`config.mk`:
```
export PLATFORM = asap7
export DESIGN_NAME = sram_pixel_writer
export DESIGN_NICKNAME = d
export VERILOG_FILES = /design/src/rtl/sram_pixel_writer.sv
export SDC_FILE = /design/constraint.sdc
export NUM_CORES = 1
export LEC_CHECK = 0
export BUFFER_PORTS_ARGS = -buffer_cell BUFx3_ASAP7_75t_R
export CAP_MARGIN = 5
export CORE_ASPECT_RATIO = 1.2
export CORE_MARGIN = 1.5
export CORE_UTILIZATION = 61
export CORNER = TC
export DETAILED_ROUTE_END_ITERATION = 8
export PLACE_DENSITY_LB_ADDON = 0.12
export RECOVER_POWER = 25
export REMOVE_ABC_BUFFERS = 1
export SYNTH_ARGS = -nofsm -noshare
export SYNTH_HDL_FRONTEND = slang
export SYNTH_SLANG_ARGS = --single-unit
export TNS_END_PERCENT = 100
```
`constraint.sdc`:
```
# times in ps, capacitances in fF
create_clock -name clock -period 770 [get_ports clock]
set_clock_uncertainty 15 [all_clocks]
set_input_delay 154 -clock clock [delete_from_list [all_inputs] [get_ports clock]]
set_output_delay 154 -clock clock [all_outputs]
set_load 5 [all_outputs]
```
`src/rtl/sram_pixel_writer.sv`:
```
`default_nettype none
// ============================================================================
// sram_pixel_writer: packs a stream of 8-bit pixels into masked 32-bit SRAM
// word writes at consecutive (ADDR_STEP-spaced) word addresses.
// Revision: 1.0
// ============================================================================
module sram_pixel_writer #(
  parameter logic [17:0] ADDR_STEP = 18'd1
) (
  input  logic        clock,
  input  logic        reset,
  input  logic        start,
  input  logic [17:0] base_addr,
  input  logic [19:0] pixel_count,
  input  logic        pix_valid,
  output logic        pix_ready,
  input  logic [7:0]  pix_data,
  output logic        wr_valid,
  input  logic        wr_ready,
  output logic [53:0] wr_din,
  output logic        busy,
  output logic        done
);

  localparam logic [1:0] S_IDLE   = 2'd0;
  localparam logic [1:0] S_FILL   = 2'd1;
  localparam logic [1:0] S_SEND   = 2'd2;
  localparam logic [1:0] S_FINISH = 2'd3;

  logic [1:0]  state_q, state_d;
  logic [1:0]  lane_q, lane_d;
  logic [19:0] remaining_q, remaining_d;
  logic [17:0] addr_q, addr_d;
  logic [31:0] data_q, data_d;
  logic [3:0]  mask_q, mask_d;
  logic        pix_fire, wr_fire, word_full;

  assign pix_fire  = (state_q == S_FILL) && pix_valid;
  assign wr_fire   = (state_q == S_SEND) && wr_ready;
  // The accepted pixel closes the word if it fills lane 3 or is the frame's last.
  assign word_full = (lane_q == 2'd3) || (remaining_q == 20'd1);

  always_ff @(posedge clock or posedge reset) begin
    if (reset) begin
      state_q <= S_IDLE;
    end else begin
      state_q <= state_d;
    end
  end

  always_comb begin
    state_d = state_q;
    case (state_q)
      S_IDLE:   if (start) state_d = (pixel_count != 20'd0) ? S_FILL : S_FINISH;
      S_FILL:   if (pix_fire && word_full) state_d = S_SEND;
      S_SEND:   if (wr_fire) state_d = (remaining_q != 20'd0) ? S_FILL : S_FINISH;
      S_FINISH: state_d = S_IDLE;
      default:  state_d = S_IDLE;
    endcase
  end

  always_comb begin
    pix_ready = (state_q == S_FILL);
    wr_valid  = (state_q == S_SEND);
    busy      = (state_q != S_IDLE);
    done      = (state_q == S_FINISH);
  end

  assign wr_din = {mask_q, addr_q, data_q};

  always_comb begin
    lane_d      = lane_q;
    remaining_d = remaining_q;
    addr_d      = addr_q;
    data_d      = data_q;
    mask_d      = mask_q;
    case (state_q)
      S_IDLE: begin
        if (start) begin
          addr_d      = base_addr;
          remaining_d = pixel_count;
          lane_d      = 2'd0;
          data_d      = 32'd0;
          mask_d      = 4'd0;
        end
      end
      S_FILL: begin
        if (pix_valid) begin
          data_d[{lane_q, 3'b000} +: 8] = pix_data;
          mask_d[lane_q]                = 1'b1;
          lane_d                        = lane_q + 2'd1;
          remaining_d                   = remaining_q - 20'd1;
        end
      end
      S_SEND: begin
        if (wr_ready) begin
          addr_d = addr_q + ADDR_STEP;
          lane_d = 2'd0;
          data_d = 32'd0;
          mask_d = 4'd0;
        end
      end
      default: begin
      end
    endcase
  end

  always_ff @(posedge clock or posedge reset) begin
    if (reset) begin
      lane_q      <= 2'd0;
      remaining_q <= 20'd0;
      addr_q      <= 18'd0;
      data_q      <= 32'd0;
      mask_q      <= 4'd0;
    end else begin
      lane_q      <= lane_d;
      remaining_q <= remaining_d;
      addr_q      <= addr_d;
      data_q      <= data_d;
      mask_q      <= mask_d;
    end
  end

endmodule
`default_nettype wire

```
### Word-level counts from Yosys, hierarchy flattened

Cells that the tools add are included.
W data, S select, Z words.

* register bits: 78
* bits of input ports: 51
* output and inout port bits: 58

* add/sub/neg operators: 4
* $lt $le $gt $ge: 2
* eq/ne operators: 10
* shift operators: 2
* multiplexer cells: 27
* bitwise gates (word level): 1
* reductions and logical operators: 16

Operators by type and width (count)
* $mux W32: 3
* $pmux W32 S3: 1
* $mux W20: 2
* $pmux W20 S2: 1
* $reduce_bool A20 Y1: 2
* $mux W18: 2
* $pmux W18 S2: 1
* $bwmux W32: 1
* $shift A8 B7 Y32 const A: 1
* $shiftx A8 B7 Y32: 1
* $eq A20 B1 Y1 const B: 1
* $sub A20 B1 Y20 const B: 1
* $add A18 B1 Y18 const B: 1
* $mux W2: 8
* $mux W4: 3
* $pmux W4 S3: 1
* $reduce_and A3 Y1: 3
* $pmux W2 S4: 1
* $neg A5 Y7: 1
* $eq A2 B2 Y1 const B: 3
* $ne A2 B1 Y1 const B: 3
* $pmux W2 S3: 1
* $reduce_bool A2 Y1: 3
* $logic_and A1 B1 Y1: 4
* 12 further kinds: 13

### Depth between registers and ports, before layout

Gate-level depths: netlist of the first run.

* word-level depth: 7
* depth in mapped cells: 8

### Worst setup path before layout of the first run

Ideal clock, no wire load.

* kind: reg-to-output
* from: register state_q[1]
* to: output wr_valid
* arrival: 204.7 ps
* data required time: 601.0 ps
* setup slack: 396.3 ps
* cell stages (with the launch flop): 5
* cells stage by stage: DFFASRHQNx1 -> INVx2 -> NAND2x1 -> INVx1 -> BUFx2

* word-level cells in the longest chain between the ends: 1

RTL lines
* from (decl): line 30 `logic [1:0] state_q, state_d;`
* from (signal assigned): line 47 `state_q <= state_d;`
* $eq A2 B2 Y1: line 64 `wr_valid = (state_q == S_SEND);`
* to (decl): line 18 `output logic wr_valid,`

No other way between the ends.

### Worst setup path after layout of the first run

* from: register state_q[1]
* to: output pix_ready

* word-level cells in the longest chain between the ends: 1

RTL lines
* $eq A2 B1 Y1: line 63 `pix_ready = (state_q == S_FILL);`
* to (decl): line 16 `output logic pix_ready,`

No other way between the ends.

==> flow_metrics.py, run 1 <==
metrics = {
    "outcome": {
        "status": "complete, but fails checks",
        "violations": "max-slew violations",
    },
    "timing": {
        "slew_headroom": -0.114,
        "setup_violations": 0,
        "period_minus_slack_ps": 573,
        "finalHoldViolCount": 0,
        "slew_viol_final": 79,
        "timing.final.crit_share": 0.744,
        "fmax_ghz": 1.74,
        "setup_tns_ps": 0,
        "rsz0062_at_grt": "no",
        "worst_pin_slew_ps": 356,
    },
    "synthesis": {
        "netlist_top_cells_count": "83 x INVx1, 78 x DFFASRHQNx1, 45 x AO21x1, 35 x OA21x2, 30 x AO32x1",
        "ys_seq_area_frac": 0.431,
        "ys.flop_type": "DFFASRHQNx1",
        "yosys_register_bits": 78,
        "yosysTopAreaCell": "DFFASRHQNx1",
        "avgSynthCellArea_um2": 0.139,
        "yosysMostFrequentCell": "INVx1",
        "ys_top_cells_by_area": "DFFASRHQNx1 43%, AO21x1 5.7%, INVx1 5.3%",
        "ys_warn_count": 1,
        "synth_area_um2": 68.6,
        "async_flop_share": 1.00,
        "synthCells": 492,
        "yosysTopAreaCellShare": 0.431,
        "ys_types": 39,
    },
    "detailed_routing": {
        "drtIter0Drc": 202,
        "antenna_left": 0,
        "wl_um": 1630,
        "remaining_drc_errors": 0,
        "avgRoutedWirePerCell_um": 2.18,
        "via_per_inst": 7.48,
        "via_count": 5611,
        "first_pass_iters": 4,
    },
    "pwr": {
        "p_sw_uw": 362,
        "swShare": 0.468,
        "seq_power_share": 0.332,
        "peakVddDrop_uv": 5390,
        "cellInternalPower_uw": 412,
        "powerDensity_mw_per_mm2": 9300,
        "p_leak_nw": 56.3,
        "comb_power_share": 0.567,
        "clkPwrFrac": 0.101,
    },
    "placement": {
        "dpl.cell_count": 734,
        "port_buffers": 108,
        "hpwl_um": 1210,
        "gp_congestion": 0.547,
    },
    "critical_path": {
        "critPathLaunchType": "register",
        "arrival_ps": 404,
        "cp_max_fo": 20,
        "cp_common_cell": "BUFx3",
        "critPathBufInv": 3,
        "critPathKind": "reg -> out",
        "r2r_slack_ps": 254,
        "cp_slowest_stage_delay_ps": 91,
        "critPathTopFamily": "buffers and inverters",
        "cp_cell_sequence": "BUFx3 -> NAND2x1 -> INVx1 -> BUFx3",
        "cp.required_ps": 601,
        "worst_path_max_delay_cell": "DFFASRHQNx1",
        "worstSetupEndpointType": "primary output",
    },
    "final_layout": {
        "syn_to_final_growth_pct": 21.3,
        "final_nets": 712,
        "final_cells": 750,
        "drive_gt1_frac": 0.297,
        "antenna_cells": 0,
    },
    "clock_network": {
        "ctsHoldBuffers": 0,
        "clockBufferDepth": 2,
        "cts.sinks": 78,
        "cts-root-buf": "BUFx4",
        "cts_buffers": 9,
        "cts_setup_buffers": 0,
        "cts_tree": "built",
        "ctsHtreeMaxLevel": 3,
        "cts_resized": 0,
        "path_clk_slew_ps": 25,
        "clk_latency_ps": 64,
    },
    "floorplan": {
        "dieArea_um2": 185,
        "rows": 42,
        "die_w_um": 12.7,
        "ioPinCount": 109,
        "initial_core_util": 0.626,
        "fp.coreArea_um2": 110,
        "die_y_um": 14.6,
    },
    "grt": {
        "grt_use_total": 0.105,
        "overflow": 0,
        "grt_max_degree": 79,
        "grt_pass1_vias": 5179,
        "grt_pass1_wl_um": 2570,
    },
    "job": {
        "drv_cap": 0,
    },
    "hold_path": {
        "hold_path_class": "reg -> reg",
    },
}
power groups by stage:
stage	registers (mW)	logic (mW)	clock network, mW
CTS	0.256	0.439	0.0778
detailed placement	0.260	0.438	0
finish	0.257	0.439	0.0783
global route	0.261	0.457	0.0816
floorplan	0.258	0.324	0
global placement	0.259	0.432	0
metrics by stage:
step	instance area (µm²)	setup slack, ps	hold WS (ps)	utilization	power (mW)
6_report	83.2	197	45.7	0.759	0.774
2_1_floorplan	69.3	217	41.8	-	0.582
4_1_cts	83.3	205	45.5	0.760	0.773
3_5_place_dp	81.6	270	46.3	0.744	0.698
3_3_place_gp	81.6	278	45.5	0.744	0.690
5_1_grt	83.2	187	47.6	0.759	0.800
sequential cells by signal, indices dropped and copies added, names as in the netlist:
signal,flops
mask_q,4
remaining_q,20
data_q,32
addr_q,18
state_q,2
lane_q,2
area by class of cell:
type	count	area [µm²]
flip-flops and latches	78	29.6
multi-input cells	297	32.6
clock buffers	12	1.37
repair buffers	112	9.77
fillers	607	26.4
inverters	85	3.75
tie cells	78	3.41
well taps	84	2.45
clock inverters	4	0.350
cells by family after synthesis:
| logic type | after synthesis | share of synthesized area |
|---|---|---|
| flops | 78 | 0.431 |
| buf+inv | 116 | 0.0935 |
| simple gates | 114 | 0.165 |
| other cells | 1 | 0.000638 |
| compound gates | 183 | 0.310 |
layout by cell type, fill, tap and decap left out, types with 9 or more instances in the layout:
cell type,synthesis,layout
AND3x1,20,20
INVx1,83,83
AO32x1,30,30
NOR2x1,14,14
DFFASRHQNx1,78,78
NAND2x1,16,16
TIEHIx1,1,78
AOI21x1,11,11
AO21x1,45,45
AOI211x1,16,16
OAI21x1,9,9
BUFx3,5,110
BUFx4,0,9
OA21x2,35,35
AND2x2,13,13
OR3x1,14,14
layer usage:
metal / wire length, µm / part of all wire / up-vias / track usage
M2: 495 / 0.30 / 3004 / 0.223
M4: 215 / 0.13 / 74 / 0.0300
M5: 62 / 0.038 / 0 / 0.0280
M6: 0 / 0 / 0 / 0
M7: 0 / 0 / - / 0
M3: 859 / 0.53 / 498 / 0.228
M1: - / - / 2035 / -
final timing paths:
kind	startpoint	end	cells after the start
max reg2reg	state_q[1]	data_q[7]	6
max in group asynchronous	reset	addr_q[0]	3
min in group asynchronous	reset	addr_q[17]	3
max	state_q[1]	pix_ready	4
min	addr_q[14]	addr_q[14]	1
min reg2reg	addr_q[14]	addr_q[14]	1
(Power assumes the default switching activity.)
==> inputs of run 2 (changes only) <==
Settings changed: CORE_UTILIZATION 61 to 56.
Clock period 770 ps to 530 ps, I/O delays scaled along.
==> flow_metrics.py, run 2 (same netlist as run 1, synthesis figures left out) <==
metrics = {
    "critical_path": {
        "cp_max_fo": 22,
        "worstSetupEndpointType": "primary output",
        "critPathKind": "reg -> out",
        "critPathLaunchType": "register",
        "arrival_ps": 354,
        "cp.required_ps": 409,
        "r2r_slack_ps": 101,
    },
    "grt": {
        "grt.m4_usage": 0.0270,
        "m2_usage": 0.219,
        "busiest_layer": "M2",
        "grt_pass1_vias": 5185,
        "grt_use_total": 0.100,
        "grt_max_degree": 43,
        "overflow": 0,
        "use_m3": 0.209,
        "grt_pass1_wl_um": 2580,
    },
    "clock_network": {
        "cts.sinks": 78,
        "cts_buffers": 9,
        "cts_tree": "built",
        "cts-root-buf": "BUFx4",
        "ctsHtreeMaxLevel": 3,
        "clockBufferDepth": 2,
        "cts_setup_buffers": 0,
        "clk_latency_ps": 65,
        "cts_resized": 0,
        "ctsHoldBuffers": 0,
        "path_clk_slew_ps": 23,
    },
    "detailed_routing": {
        "via_count": 5631,
        "remaining_drc_errors": 0,
        "via_per_inst": 7.46,
        "wl_um": 1640,
        "first_pass_iters": 4,
        "antenna_left": 0,
        "drtIter0Drc": 212,
        "avgRoutedWirePerCell_um": 2.17,
    },
    "final_layout": {
        "final_nets": 714,
        "final_cells": 755,
        "syn_to_final_growth_pct": 21.4,
        "antenna_cells": 0,
        "largest_reg_flops": 32,
        "final_common_cell": "BUFx3",
        "regMostFlops": "data_q",
        "layout_common_cells": "112 x BUFx3, 83 x INVx1, 78 x DFFASRHQNx1, 78 x TIEHIx1, 45 x AO21x1",
        "drive_gt1_frac": 0.298,
        "largestRegisters": "data_q x32, remaining_q x20, addr_q x18",
    },
    "timing": {
        "setup_violations": 0,
        "setup_tns_ps": 0,
        "rsz0062_at_grt": "no",
        "worst_pin_slew_ps": 341,
        "finalHoldViolCount": 0,
        "timing.final.crit_share": 0.896,
        "fmax_ghz": 2.11,
        "slew_headroom": -0.0646,
        "slew_viol_final": 38,
        "period_minus_slack_ps": 475,
    },
    "placement": {
        "gp_congestion": 0.547,
        "port_buffers": 108,
        "dpl.cell_count": 740,
        "hpwl_um": 1220,
    },
    "pwr": {
        "powerDensity_mw_per_mm2": 13400,
        "swShare": 0.468,
        "cellInternalPower_uw": 594,
        "comb_power_share": 0.572,
        "seq_power_share": 0.336,
        "clkPwrFrac": 0.092,
        "p_leak_nw": 56.2,
        "p_sw_uw": 523,
        "peakVddDrop_uv": 4360,
    },
    "floorplan": {
        "rows": 44,
        "die_w_um": 13.1,
        "initial_core_util": 0.575,
        "die_y_um": 15.1,
        "ioPinCount": 109,
        "fp.coreArea_um2": 119,
        "dieArea_um2": 198,
    },
    "outcome": {
        "status": "complete, but fails checks",
        "violations": "max-slew violations",
    },
    "job": {
        "drv_cap": 0,
    },
    "hold_path": {
        "hold_path_class": "reg -> reg",
    },
}
-- run 2: cell types whose count changed in the layout (fill, tap and decap cells not counted) --
cell | before | now
BUFx3 | 110 | 112
BUFx2 | 3 | 4
INVx4 | 2 | 0
BUFx10 | 1 | 0
INVx3 | 1 | 2
-- run 2: final cells by class --
| type | count | area, µm² |
|---|---|---|
| tap | 88 | 2.57 |
| tie | 78 | 3.41 |
| sequential | 78 | 29.6 |
| multi-input combinational | 297 | 32.6 |
| timing repair buffer | 114 | 9.94 |
| clock inverter | 3 | 0.248 |
| fill | 651 | 36.0 |
| inverter | 85 | 3.75 |
| clock buffer | 12 | 1.24 |
-- run 2: critical path, stage by stage, from the launching register on --
cell,delay (ps)
DFFASRHQNx1,65
INVx2,38
NAND2x1,76
INVx1,25
BUFx3,38
BUFx3,34
-- run 2: path summary, 6_finish.rpt --
path	startpoint	end	cells after the start
setup / recovery	state_q[0]	pix_ready	5
hold / removal	mask_q[0]	mask_q[0]	1
setup reg to reg	state_q[1]	data_q[5]	6
max in group asynchronous	reset	mask_q[3]	3
hold reg to reg	mask_q[0]	mask_q[0]	1
min in group asynchronous	reset	addr_q[17]	2
-- run 2: routing by layer --
layer  vias up  wire length (µm)
M7           -                 0
M6           0                 0
M5           0                72
M4          73               185
M3         468               862
M2        3052               518
M1        2038                 -
-- run 2: stage by stage --
| stage | total power [mW] | hold WS, ps | instance area (µm²) | util | setup WS [ps] |
|---|---|---|---|---|---|
| finish | 1.12 | 43.4 | 83.3 | 0.698 | 55.3 |
| global route | 1.16 | 42.7 | 83.3 | 0.698 | 39.3 |
| CTS | 1.12 | 43.6 | 83.4 | 0.699 | 60.3 |
| detailed placement | 1.02 | 44.3 | 81.9 | 0.686 | 111 |
| global placement | 1.01 | 44.3 | 81.9 | 0.686 | 117 |
| floorplan | 0.845 | 41.8 | 69.3 | - | -23.4 |
-- run 2: power groups by stage --
stage | logic, mW | clock network, mW | registers (mW)
2_1_floorplan | 0.470 | 0 | 0.375
3_3_place_gp | 0.631 | 0 | 0.377
3_5_place_dp | 0.639 | 0 | 0.380
4_1_cts | 0.640 | 0.103 | 0.374
5_1_grt | 0.666 | 0.109 | 0.382
6_report | 0.639 | 0.103 | 0.375
==> inputs of run 3 (changes only) <==
Settings changed: CORE_UTILIZATION 56 to 50.
==> flow_metrics.py, run 3 (same netlist as run 1, synthesis figures left out) <==
metrics = {
    "outcome": {
        "status": "complete, but fails checks",
        "violations": "max-slew violations",
    },
    "placement": {
        "port_buffers": 108,
        "hpwl_um": 1220,
        "gp_congestion": 0.536,
        "place_area_um2": 82.3,
        "dpl.cell_count": 748,
    },
    "critical_path": {
        "r2r_slack_ps": 129,
        "cp_slowest_stage_delay_ps": 99,
        "worstSetupEndpointType": "primary output",
        "arrival_ps": 337,
        "cp_max_fo": 19,
        "cp_common_cell": "BUFx3",
        "worst_path_max_delay_cell": "DFFASRHQNx1",
        "critPathKind": "reg -> out",
        "critPathLaunchType": "register",
        "cp.required_ps": 409,
        "cp_cell_sequence": "NAND2x1 -> INVx1 -> BUFx3 -> BUFx3",
    },
    "clock_network": {
        "cts_buffers": 9,
        "ctsHoldBuffers": 0,
        "clockBufferDepth": 2,
        "path_clk_slew_ps": 25,
        "cts_tree": "built",
        "cts_resized": 0,
        "cts-root-buf": "BUFx4",
        "cts.sinks": 78,
        "ctsHtreeMaxLevel": 3,
        "cts_setup_buffers": 0,
        "clk_latency_ps": 64,
    },
    "final_layout": {
        "layout_common_cells": "114 x BUFx3, 83 x INVx1, 78 x DFFASRHQNx1, 78 x TIEHIx1, 45 x AO21x1",
        "largestRegisters": "data_q x32, remaining_q x20, addr_q x18",
        "multi_input_area_um2": 32.6,
        "drive_gt1_frac": 0.301,
        "final_cells": 764,
        "largest_reg_flops": 32,
        "design_area_um2": 84.0,
        "regMostFlops": "data_q",
        "syn_to_final_growth_pct": 22.4,
        "regArea_um2": 29.6,
        "nFillCells": 753,
        "antenna_cells": 0,
        "final_common_cell": "BUFx3",
        "final_nets": 716,
    },
    "timing": {
        "setup_violations": 0,
        "rsz0062_at_grt": "no",
        "fmax_ghz": 2.18,
        "slew_headroom": -0.278,
        "worst_pin_slew_ps": 409,
        "timing.final.crit_share": 0.864,
        "slew_viol_final": 49,
        "finalHoldViolCount": 0,
        "period_minus_slack_ps": 458,
    },
    "detailed_routing": {
        "antenna_left": 0,
        "via_count": 5521,
        "drtIter0Drc": 167,
        "via_per_inst": 7.23,
        "avgRoutedWirePerCell_um": 2.15,
        "first_pass_iters": 4,
        "remaining_drc_errors": 0,
        "wl_um": 1650,
    },
    "floorplan": {
        "dieArea_um2": 217,
        "initial_core_util": 0.508,
        "die_w_um": 13.7,
        "ioPinCount": 109,
        "fp.coreArea_um2": 135,
        "rows": 47,
        "die_y_um": 15.8,
    },
    "grt": {
        "overflow": 0,
        "grt_use_total": 0.0917,
        "grt_max_degree": 49,
        "grt_pass1_vias": 5072,
        "grt.m4_usage": 0.0168,
        "use_m3": 0.194,
        "m2_usage": 0.204,
        "grt_pass1_wl_um": 2620,
        "busiest_layer": "M2",
    },
    "pwr": {
        "p_leak_nw": 57.0,
        "peakVddDrop_uv": 5300,
        "powerDensity_mw_per_mm2": 13500,
    },
    "job": {
        "drv_cap": 0,
    },
    "hold_path": {
        "hold_path_class": "in -> reg",
    },
}
==> run 3: stage by stage <==
stage          utilization  total power [mW]  setup TNS, ps  hold slack [ps]  worst slack (ps)
2_1_floorplan            -             0.845           -452             41.8             -23.4
3_3_place_gp         0.609              1.01              0             45.1               140
3_5_place_dp         0.609              1.02              0             45.9               134
4_1_cts              0.623              1.13              0             42.3              69.7
5_1_grt              0.622              1.17              0             41.4              58.1
6_report             0.622              1.13              0             44.1              72.2
==> run 3: path summary, 6_finish.rpt <==
path	cells past startpoint	from	end
worst max-delay path	4	state_q[1]	pix_ready
worst min-delay path	3	base_addr[3]	addr_q[3]
worst max register to register	5	state_q[1]	data_q[4]
worst min register to register	1	addr_q[14]	addr_q[14]
max in group asynchronous	3	reset	remaining_q[1]
min in group asynchronous	2	reset	data_q[12]
==> run 3: power breakdown <==
part / internal [mW] / switching [mW] / total (mW)
registers: 0.282 / 0.0905 / 0.373
clock network: 0.0546 / 0.0631 / 0.118
logic: 0.270 / 0.369 / 0.639
==> run 3: metal layers <==
layer  wire (µm)  vias to the layer above
M6             0                        0
M7             0                        -
M2           576                     3034
M4           144                       70
M1             -                     2043
M5            68                        0
M3           856                      374
==> run 3: cell type report <==
class | instances | share of cell area
timing repair buffer | 116 | 0.121
inverter | 85 | 0.0446
clock buffer | 12 | 0.0175
tap | 94 | 0.0326
clock inverter | 4 | 0.00399
multi-input combinational | 297 | 0.388
tie | 78 | 0.0406
sequential | 78 | 0.352
==> run 3: worst max-delay path, delay by kind of cell (launching register included) <==
family | cells | cell delay [ps]
flops | 1 | 99
buf+inv | 3 | 96
simple gates | 1 | 74
